`src/rtl/pc_pkg.sv`:
```
// Shared constants for the PC fetch stage: FSM encoding, IM address width, default reset PC.
package pc_pkg;

  localparam int unsigned IM_AW = 10;
  localparam logic [31:0] DEFAULT_RESET_PC = 32'h0000_0000;

  typedef enum logic [1:0] {
    ST_RUN   = 2'b00,
    ST_HALT  = 2'b01,
    ST_FAULT = 2'b10
  } state_e;

endpackage

```
`src/rtl/pc_next_sel.sv`:
```
// Next-PC target computation, priority select (jr > jump > branch > seq) and legality flag.
module pc_next_sel
  import pc_pkg::*;
#(
  parameter int unsigned IM_WORDS = 32
) (
  input  logic [31:0] pc,
  input  logic        branch_taken,
  input  logic        jump,
  input  logic        jr,
  input  logic [15:0] imm16,
  input  logic [25:0] target26,
  input  logic [31:0] rs_data,
  output logic [31:0] pc_plus4_c,
  output logic [31:0] target_c,
  output logic        legal_c
);

  // One past the last legal byte address; 33 bits so a full 4 GiB range cannot overflow.
  localparam logic [32:0] PC_LIMIT = 33'(IM_WORDS) << 2;

  logic [31:0] br_c;
  logic [31:0] jmp_c;

  assign pc_plus4_c = pc + 32'd4;
  assign br_c       = pc_plus4_c + {{14{imm16[15]}}, imm16, 2'b00};
  assign jmp_c      = {pc_plus4_c[31:28], target26, 2'b00};

  always_comb begin
    target_c = pc_plus4_c;
    if (jr)                target_c = rs_data;
    else if (jump)         target_c = jmp_c;
    else if (branch_taken) target_c = br_c;
  end

  assign legal_c = (target_c[1:0] == 2'b00) && ({1'b0, target_c} < PC_LIMIT);

endmodule

```
`src/rtl/pc_fetch_ctrl.sv`:
```
// PC register and run/halt/fault FSM of the fetch stage.
// Optional PC_PERF_CNT_EN adds saturating retired/redirect counters.
module pc_fetch_ctrl
  import pc_pkg::*;
#(
  parameter logic [31:0] RESET_PC = DEFAULT_RESET_PC,
  parameter int unsigned IM_WORDS = 32
) (
  input  logic             clk,
  input  logic             rst,
  input  logic             stall,
  input  logic             halt_req,
  input  logic             branch_taken,
  input  logic             jump,
  input  logic             jr,
  input  logic [15:0]      imm16,
  input  logic [25:0]      target26,
  input  logic [31:0]      rs_data,
  output logic [31:0]      pc,
  output logic [31:0]      pc_plus4,
  output logic [IM_AW-1:0] PCaddr,
`ifdef PC_PERF_CNT_EN
  output logic [31:0]      retired_cnt,
  output logic [31:0]      redirect_cnt,
`endif
  output logic [1:0]       state,
  output logic             fault
);

  state_e      state_q;
  logic [31:0] target_c;
  logic        legal_c;

  pc_next_sel #(
    .IM_WORDS(IM_WORDS)
  ) u_next_sel (
    .pc          (pc),
    .branch_taken(branch_taken),
    .jump        (jump),
    .jr          (jr),
    .imm16       (imm16),
    .target26    (target26),
    .rs_data     (rs_data),
    .pc_plus4_c  (pc_plus4),
    .target_c    (target_c),
    .legal_c     (legal_c)
  );

  assign state  = state_q;
  assign PCaddr = pc[IM_AW+1:2];

  // PC register and FSM; an illegal target freezes pc and latches FAULT.
  always_ff @(posedge clk or posedge rst) begin
    if (rst) begin
      pc      <= RESET_PC;
      state_q <= ST_RUN;
      fault   <= 1'b0;
    end else begin
      unique case (state_q)
        ST_RUN: begin
          if (halt_req) begin
            state_q <= ST_HALT;
          end else if (!stall) begin
            if (legal_c) begin
              pc <= target_c;
            end else begin
              state_q <= ST_FAULT;
              fault   <= 1'b1;
            end
          end
        end
        ST_HALT, ST_FAULT: begin
        end
        default: begin
          state_q <= ST_FAULT;
          fault   <= 1'b1;
        end
      endcase
    end
  end

`ifdef PC_PERF_CNT_EN
  logic upd_c;
  logic redir_c;

  assign upd_c   = (state_q == ST_RUN) && !halt_req && !stall && legal_c;
  assign redir_c = jr | jump | branch_taken;

  // Saturating event counters.
  always_ff @(posedge clk or posedge rst) begin
    if (rst) begin
      retired_cnt  <= 32'd0;
      redirect_cnt <= 32'd0;
    end else if (upd_c) begin
      if (retired_cnt != 32'hFFFF_FFFF) retired_cnt <= retired_cnt + 32'd1;
      if (redir_c && (redirect_cnt != 32'hFFFF_FFFF)) redirect_cnt <= redirect_cnt + 32'd1;
    end
  end
`endif

endmodule

```
`config.mk`:
```
export PLATFORM = ihp-sg13g2
export DESIGN_NAME = pc_fetch_ctrl
export DESIGN_NICKNAME = d
export VERILOG_FILES = /design/src/rtl/pc_pkg.sv /design/src/rtl/pc_next_sel.sv /design/src/rtl/pc_fetch_ctrl.sv
export SDC_FILE = /design/constraint.sdc
export NUM_CORES = 1
export LEC_CHECK = 0
export ABC_AREA = 1
export BUFFER_PORTS_ARGS = -buffer_cell sg13g2_buf_2
export CELL_PAD_IN_SITES_DETAIL_PLACEMENT = 1
export CELL_PAD_IN_SITES_GLOBAL_PLACEMENT = 2
export CORE_MARGIN = 17
export CORE_UTILIZATION = 30
export CTS_BUF_LIST = sg13g2_buf_4 sg13g2_buf_8
export DETAILED_ROUTE_END_ITERATION = 10
export PLACE_DENSITY = 0.94
export SYNTH_ARGS = -nofsm -noshare
export SYNTH_HDL_FRONTEND = slang
export SYNTH_HIERARCHICAL = 1
export SYNTH_SLANG_ARGS = --single-unit
```
`constraint.sdc`:
```
create_clock -name clk -period 4.7 [get_ports clk]
set_clock_uncertainty 0.05 [all_clocks]
set_input_delay 0 -clock clk [delete_from_list [all_inputs] [get_ports clk]]
set_output_delay 0 -clock clk [all_outputs]
set_load 0.01 [all_outputs]
```
# Yosys cells after proc, flatten, opt, wreduce, memory -nomap -nowiden
# Cells that the tools add are included.
[word_totals]
register_bits = 35
in_bits = 81
[classes]
n_addsub = 2
n_mux = 11
n_lt_le_gt_ge = 1
reduce_logical = 7
eq_ne = 7
bitwise_logic = 3
[op_table]
columns = ["operator", "n"]
rows = [
  ["32-bit two-way mux", 3],
  ["32-bit by 3-bit adder with 32-bit output, second input constant", 1],
  ["32-bit adder", 1],
  ["32-bit by 8-bit less-than comparator with 1-bit output, second input constant", 1],
  ["4-bit AND reduction", 2],
  ["2-bit two-way mux", 3],
  ["2-bit inequality test, second input constant", 3],
  ["3-bit inequality test, second input constant", 2],
  ["2-bit zero test", 2],
  ["2-bit case mux with 2 select lines", 1],
  ["1-bit two-way mux", 3],
  ["1-bit NOT", 3],
  ["3-bit AND reduction", 1],
  ["2-bit by 1-bit equality test with 1-bit output, second input constant", 1],
  ["2-bit equality test, second input constant", 1],
  ["1-bit case mux with 2 select lines", 1],
  ["2-bit OR reduction", 1],
  ["1-bit logical AND", 1],
]

# Depth between registers and ports, before layout
# Gate-level depths: netlist of run 1.
[depth]
ltp_word = 11
mapped_depth = 44
ltp_nobuf = 42

# Cells and area by module
# The synthesis of run 1 kept the hierarchy.
[modules_own_cells]
columns = ["mod", "cells_each", "n_inst", "area_each_um2"]
rows = [
  ["pc_next_sel", 526, 1, 4658.5],
  ["pc_fetch_ctrl", 169, 1, 2955.7],
]

# Worst setup path after synthesis of run 1
# Ideal clock, no wire load.
[synth_timing]
path_type = "register to register"
start = "register pc[2]"
end = "register pc[7]"
period_less_slack_ps = 3650
path_buffers = 2
required_time_ps = 4531
path_stages_with_launch = 41
arrival_ps = 3482
path_slack_ps = 1050
setup_ps = 119
path_cell_list = "dfrbpq_1 buf_16 nand4_1 nor2b_2 nand2_2 nor2b_2 nand2_2 nor2b_2 nand2_2 nor2_2 nand2_2 nor2_2 nand2_2 nor2b_2 nand2_2 nor2_2 nand2_2 nor2b_2 [5 not listed] nor2_1 nand3_1 nand2_2 nand2_2 nand2_1 nand2_1 nand2b_1 nand2_2 nor2_1 nand3_1 nor3_2 nand2_1 nor2_2 inv_1 nor3_2 buf_8 nand4_1 nand2_1"
[synth_between]
elab_chain_cells = 8
[synth_lines]
columns = ["item", "line_no", "rtl"]
rows = [
  ["start, declared", "pc_fetch_ctrl.sv:19", "output logic [31:0] pc,"],
  ["start signal, assigned", "pc_fetch_ctrl.sv:65", "pc <= target_c;"],
  ["32-bit by 3-bit adder with 32-bit output", "pc_next_sel.sv:25", "assign pc_plus4_c = pc + 32'd4;"],
  ["via pc_plus4[25]", "pc_fetch_ctrl.sv:20", "output logic [31:0] pc_plus4,"],
  ["32-bit adder", "pc_next_sel.sv:26", "assign br_c = pc_plus4_c + {{14{imm16[15]}}, imm16, 2'b00};"],
  ["32-bit two-way mux", "pc_next_sel.sv:33", "else if (branch_taken) target_c = br_c;"],
  ["32-bit two-way mux", "pc_next_sel.sv:32", "else if (jump) target_c = jmp_c;"],
  ["32-bit two-way mux", "pc_next_sel.sv:31", "if (jr) target_c = rs_data;"],
  ["via target_c[27]", "pc_fetch_ctrl.sv:31", "logic [31:0] target_c;"],
  ["32-bit by 8-bit less-than comparator with 1-bit output", "pc_next_sel.sv:36", "assign legal_c = (target_c[1:0] == 2'b00) && ({1'b0, target_c} < PC_LIMIT);"],
  ["1-bit logical AND", "pc_next_sel.sv:36", ""],
  ["via legal_c", "pc_fetch_ctrl.sv:32", "logic legal_c;"],
  ["4-bit AND reduction (no source line)", "--", ""],
]
# The timed path passes the listed nets, and every way through them passes these cells.
# A chain may end at the register's enable or synchronous reset.

# Worst setup path in the final report of run 1
[layout_timing]
start = "register pc[2]"
end = "register pc[15]"
[layout_between]
elab_chain_cells = 8
[layout_lines]
columns = ["item", "line_no"]
rows = [
  ["32-bit by 3-bit adder with 32-bit output (*)", "pc_next_sel.sv:25"],
  ["32-bit adder", "pc_next_sel.sv:26"],
  ["32-bit two-way mux", "pc_next_sel.sv:33"],
  ["32-bit two-way mux (*)", "pc_next_sel.sv:32"],
  ["32-bit two-way mux (*)", "pc_next_sel.sv:31"],
  ["via target_c[29]", "pc_fetch_ctrl.sv:31"],
  ["32-bit by 8-bit less-than comparator with 1-bit output (*)", "pc_next_sel.sv:36"],
  ["1-bit logical AND (*)", "pc_next_sel.sv:36"],
  ["via legal_c", "pc_fetch_ctrl.sv:32"],
  ["4-bit AND reduction (no source line) (*)", "--"],
]
# The timed path passes the listed nets; every way through them passes the cells marked *.

==> results of run 1 <==
## worst min-delay path: stages
cell and delay, ns:
buf_2 0.06, inv_2 0.06, nand4_1 0.06, nand2_1 0.04
## cell families (layout without fill, tap and decap cells)
logic type | after synthesis | count (layout)
compound gates | 100 | 100
flops | 35 | 35
buf+inv | 132 | 307
simple gates | 376 | 376
xor+xnor | 52 | 52
## stage by stage
| stage | cells | power (mW) | setup slack, ns |
|---|---|---|---|
| CTS | 867 | 0.752 | 0.299 |
| detailed placement | 852 | 0.518 | 0.333 |
| global placement | 852 | 0.517 | 0.474 |
| finish | 870 | 0.752 | 0.622 |
| floorplan | 695 | 0.476 | 1.05 |
| global route | 870 | 0.780 | 0.0809 |
## worst paths after layout
| check | start | to | slack, ns | cells after the start |
|---|---|---|---|---|
| setup / recovery | pc[2]$_DFFE_PP0P_ | pc[15]$_DFFE_PP0P_ | 0.62 | 31 |
| hold / removal | stall | pc[28]$_DFFE_PP0P_ | 0.02 | 4 |
| setup reg to reg | pc[2]$_DFFE_PP0P_ | pc[15]$_DFFE_PP0P_ | 0.62 | 31 |
| hold reg to reg | fault$_DFFE_PP0P_ | fault$_DFFE_PP0P_ | 0.25 | 1 |
| max in group asynchronous | rst | pc[23]$_DFFE_PP0P_ | 3.77 | 5 |
| min in group asynchronous | rst | pc[0]$_DFFE_PP0P_ | 0.08 | 2 |
## sequential cells by signal, indices dropped and copies added (netlist names)
signal,count
state,2
pc,32
fault,1
## per-layer routing
| layer | wire [µm] | global-route usage, % | up-vias | part of all wire [%] |
|---|---|---|---|---|
| Metal5 | 0 | 0 | - | 0 |
| Metal4 | 172 | 0 | 0 | 0.77 |
| Metal3 | 10500 | 13.2 | 28 | 47 |
| Metal2 | 11700 | 18.9 | 2138 | 52 |
| Metal1 | - | - | 2595 | - |
## area by class of cell
| cell class | count | area, µm² | area share, % |
|---|---|---|---|
| clock inverter | 5 | 27.2 | 0.299 |
| inverter | 88 | 492 | 5.41 |
| multi-input combinational | 528 | 4870 | 53.5 |
| clock buffer | 9 | 212 | 2.33 |
| timing repair buffer | 205 | 1780 | 19.6 |
| sequential | 35 | 1710 | 18.9 |
## power by group through the flow
stage | registers (mW) | clock network (mW) | logic, mW
CTS | 0.402 | 0.236 | 0.115
global route | 0.401 | 0.251 | 0.127
floorplan | 0.405 | 0 | 0.0702
finish | 0.402 | 0.237 | 0.114
global placement | 0.405 | 0 | 0.112
detailed placement | 0.405 | 0 | 0.113
## cell usage in the layout (no fill, tap or decap), drive strengths merged
master       instances
xor2                18
nand3               31
and2                 7
dlygate4sd3          1
nand2              194
nand3b               2
nor3                12
buf                213
nor2                60
inv                 93
nor2b               18
and3                 1
a21oi               42
nand4               36
or2                  3
a21o                 2
xnor2               34
dfrbpq              35
a22oi               24
nand2b              12
o21ai               32
## repair_timing
| item | CTS | global route |
|---|---|---|
| endpoints found under the setup margin | 0 | 32 |
| setup buffers | 0 | 3 |
| resized for setup | 0 | 1 |
| endpoints found under the hold margin | 1 | 0 |
| hold buffers | 1 | 0 |
==> metrics.txt, run 1 <==
status finished, final reports clean; Die Ht around 190 µm; Slew Limit Headroom 84.0%; Slew Viols, Final 0; Net Switching approximately 0.16 mW; critical path class reg -> reg; CP max stage cell nand4_1; combinational power share approximately 15%; antenna violations before repair 0; # clock sinks 35; CTS tree done; dpl cell area approximately 8800 µm²; port bufs ~160; wire length per cell around 26 µm; max-fanout violation count 0; sequential-to-total area share from yosys stat 22.5%; first-pass GRT wire length between 30 and 40 mm; Largest stage delay, worst path between 0.3 and 0.4 ns; TritonCTS Buffers 9; initial core utilization 30.9%; DR vias between 4,000 and 5,000; simple logic cell fraction of the synthesized area 41.4%; top cells by area, synth dfrbpq_1 23%, nand2_1 17%, xnor2_1 6.5%; Final Critical Period a little over 4 ns; nets 948; Final Setup Violations 0; fin util 36.9%; share of the synthesized area in the top cell type about 23%; Core Region approximately 25,000 µm²; CP endpoint kind flop; Worst Path Max Fanout 8; HPWL reported at the end of detailed placement between 15 and 20 mm; CTS Buffer Depth 2; Final Hold Violating Endpoints 0; syn nets slightly below 800; Area growth syn-to-layout 19.4%; Synth area leader dfrbpq_1; H-tree depth 3; initial DRC count about 190; Synth Register Bits 35; Cells after Synth around 700; Setup TNS 0 ns; distinct cell type count after synthesis 30; Ys Warns 4; num tapcells 0; Final Cell Area around 9100 µm²; Root Buffer buf_8; vias in the first global route just over 5,000; post-synthesis area per instance 11.0 µm²; commonest cells in the netlist 177 x nand2_1, 83 x inv_1, 54 x nor2_1; crit path launch type flop; Compound-Gate Fraction of Synth Area 12.6%; area of the mapped netlist ~7600 µm²; # rows between 40 and 50; Sw Share 21.5%; maximum clock rate approximately 250 MHz; number of antenna repair diodes 0; DIE AREA ~37,000 µm²; Internal around 0.6 mW; GRT Util Overall 7.87%; fill cell count 2,016; RSZ-0062 raised after global routing no; largest net degree at the start of global routing 9; share of post-route cells with drive strength above 1 a little under a quarter; DRT Wirelength around 22 mm; Crit path required time around 4.7 ns; Buf+Inv Stages, Crit Path 2; ANT nets after route 0; Final period util 86.8%; Top FF cell, synth dfrbpq_1; Vias per Instance 5.47; Worst path top cell family by delay simple AND/OR/NAND/NOR gates; Initial DRT Pass Iterations 4; die width 193 µm; IO Pins between 150 and 200; xor and xnor fraction of the mapped netlist area 9.91%; Max-cap violations 0; Routability Congestion about 0.56; remaining routing DRC violations 0; worst-margin pin slew about 0.4 ns; mux cell area share after synthesis 0%; Hold/Removal Path Class in -> reg; top-count cell post-synth nand2_1; Peak VDD IR roughly 3000 µV; worst path arrival time about 4 ns; Clock Power Share approximately a third; hold_ws roughly 0.024 ns; Flop pwr share between 50% and 60%; PwrDens between 80 and 90 nW/µm²; leakage power between 900 and 1000 nW; worst-skew pair later-pin latency about 0.18 ns; global route overflow 0; clock slew at reported path FFs 0.03 ns; largest family of logic cells by synthesized area simple AND/OR/NAND/NOR gates
No activity file was read; power rests on OpenSTA's default activity.
==> run 2, diff against run 1 <==
Settings changed: CTS_CLUSTER_SIZE set to 7, PLACE_DENSITY 0.94 to 0.95, SYNTH_HIERARCHICAL 1 to not set.
==> metrics.txt, run 2 <==
top cells by area, synth dfrbpq_1 23%, nand2_1 14%, xnor2_1 8.5%; largest net degree at the start of global routing 9; Ys Warns 1; fin util between 30% and 40%; Core Region 23,500 µm²; Crit. path cell count 40; share of post-route cells with drive strength above 1 between 20 and 30%; fill cell count 1,919; Slew Viols, Final 0; number of antenna repair diodes 0; Synth area leader dfrbpq_1; Hold/Removal Path Class in -> reg; # clock sinks 35; Metal2 WL roughly 11 mm; Initial DRT Pass Iterations 4; flop-to-flop setup slack around 0.45 ns; Clock Power Share approximately 30%; sequential-to-total area share from yosys stat a little under a quarter; PwrDens ~88 nW/µm²; status finished, final reports clean; max-fanout violation count 0; Metal2 usage around a fifth; Slew Limit Headroom between 80% and 90%; Buf+Inv Stages, Crit Path 5; clock slew at reported path FFs roughly 0.030 ns; wire length on Metal4 around 98 µm; CP max stage cell dfrbpq_1; Crit path required time 4.70 ns; Sw Share approximately 24%; Hold Path Cell Cnt 4; wire length per cell approximately 25 µm; worst-skew pair later-pin latency around 0.18 ns; H-tree depth 3; Synth Register Bits 35; Root Buffer buf_8; critical path class reg -> reg; crit path launch type flop; remaining routing DRC violations 0; Metal3 wire len 9.86 mm; Worst path top cell family by delay simple AND/OR/NAND/NOR gates; GRT Util Overall 7.88%; DR vias 4,581; Largest Register pc; Metal3 Use GR 13.2%; IO Pins approximately 160; Max-cap violations 0; CP endpoint kind flop; TritonCTS Buffers 9; die width 190 µm; antenna violations before repair 0; worst-margin pin slew 0.358 ns; Final Hold Violating Endpoints 0; num tapcells 0; total power ~0.79 mW; Final Critical Period 4.25 ns; # rows 40; Internal 0.596 mW; ANT nets after route 0; CTS tree done; Net Switching 0.192 mW; syn nets between 700 and 800; worst path arrival time between 4 and 5 ns; Peak VDD IR 3430 µV; GRT Max-Usage Layer Metal2; nets approximately 940; global route overflow 0; combinational power share between 20% and 30%; commonest non-fill, non-tap cell in the layout buf_2; DRT Wirelength 21.3 mm; Area growth syn-to-layout 22.6%; Worst Path Max Fanout 8; commonest cells in the netlist 143 x nand2_1, 109 x inv_1, 65 x nor2_1; Final Setup Violations 0; Top FF cell, synth dfrbpq_1; Final period util about 90%; HPWL reported at the end of detailed placement ~18 mm; grt Metal4 use 0%; initial core utilization approximately 31%; CTS Buffer Depth 2; port bufs between 150 and 200; DIE AREA roughly 36,000 µm²; maximum clock rate 235 MHz; first-pass GRT wire length 33.0 mm; post-synthesis area per instance about 11 µm²; top-count cell post-synth nand2_1; Flop pwr share 49.6%; Largest stage delay, worst path 0.26 ns; share of the synthesized area in the top cell type roughly a quarter; Vias per Instance between 5 and 6; Cells after Synth approximately 680; Routability Congestion roughly 0.56; vias in the first global route between 4,000 and 5,000; initial DRC count about 160; commonest cells after routing, fill and taps aside 160 x buf_2, 143 x nand2_1, 114 x inv_1; Die Ht 190 µm; number of flip-flops under the largest register name 32; distinct cell type count after synthesis 30; area of the mapped netlist between 7000 and 8000 µm²; leakage power 854 nW; R2R cell count 40
## run 2: layout make-up
class	count	area, µm²	area share [%]
clock buffers	9	212	2.36
clock inverters	5	27.2	0.303
inverters	110	611	6.81
multi-input cells	504	4650	51.8
flip-flops and latches	35	1710	19.1
repair buffers	200	1770	19.7
## run 2: stage by stage
step	instance area, µm²	worst slack [ns]	hold WS [ns]	setup TNS (ns)	std cells
2_1_floorplan	7330	0.934	0.0656	0	683
3_3_place_gp	8630	0.293	0.161	0	838
3_5_place_dp	8630	0.0407	0.166	0	838
4_1_cts	8890	0.0158	0.0631	0	853
5_1_grt	8980	-0.0662	0.0966	-1.36	863
6_report	8980	0.448	0.0807	0	863
## run 2: what timing repair did
item,4_1_cts,5_1_grt
hold buffers,1,0
setup endpoints to repair,0,35
setup buffers,0,10
endpoints found under the hold margin,1,0
resized for setup,0,3
## run 2: tightest hold or removal path, cell delays in order
cell and delay, ns:
buf_2 0.05, inv_1 0.09, nand4_1 0.08, nand2_1 0.05
## run 2: kinds of logic (layout without fill, tap and decap cells)
| group | Yosys count | count (layout) | synth area share (%) |
|---|---|---|---|
| xor gates and xnor gates | 44 | 44 | 8.72 |
| and+or+nand+nor | 352 | 352 | 40.3 |
| AOI/OAI and AO/OA | 108 | 108 | 14.5 |
| buffers and inverters | 144 | 324 | 13.1 |
| DFF | 35 | 35 | 23.4 |
## run 2: path summary, 6_finish.rpt
kind | from | end
worst max-delay path | pc[3]$_DFFE_PP0P_ | pc[13]$_DFFE_PP0P_
worst min-delay path | stall | pc[3]$_DFFE_PP0P_
worst max register to register | pc[3]$_DFFE_PP0P_ | pc[13]$_DFFE_PP0P_
worst min register to register | fault$_DFFE_PP0P_ | fault$_DFFE_PP0P_
max in group asynchronous | rst | pc[31]$_DFFE_PP0P_
min in group asynchronous | rst | pc[15]$_DFFE_PP0P_
## run 2: layer usage
metal	part of all wire, %	up-vias
Metal5	0	-
Metal4	0.46	0
Metal3	46	28
Metal2	53	2023
Metal1	-	2530
## run 2: power by group through the flow
stage                     clock network, mW  registers, mW  logic (mW)
final                                 0.237          0.391       0.160
after global placement                    0          0.394       0.157
after detailed placement                  0          0.394       0.160
after floorplan                           0          0.395      0.0967
after CTS                             0.242          0.391       0.161
after global routing                  0.257          0.391       0.181
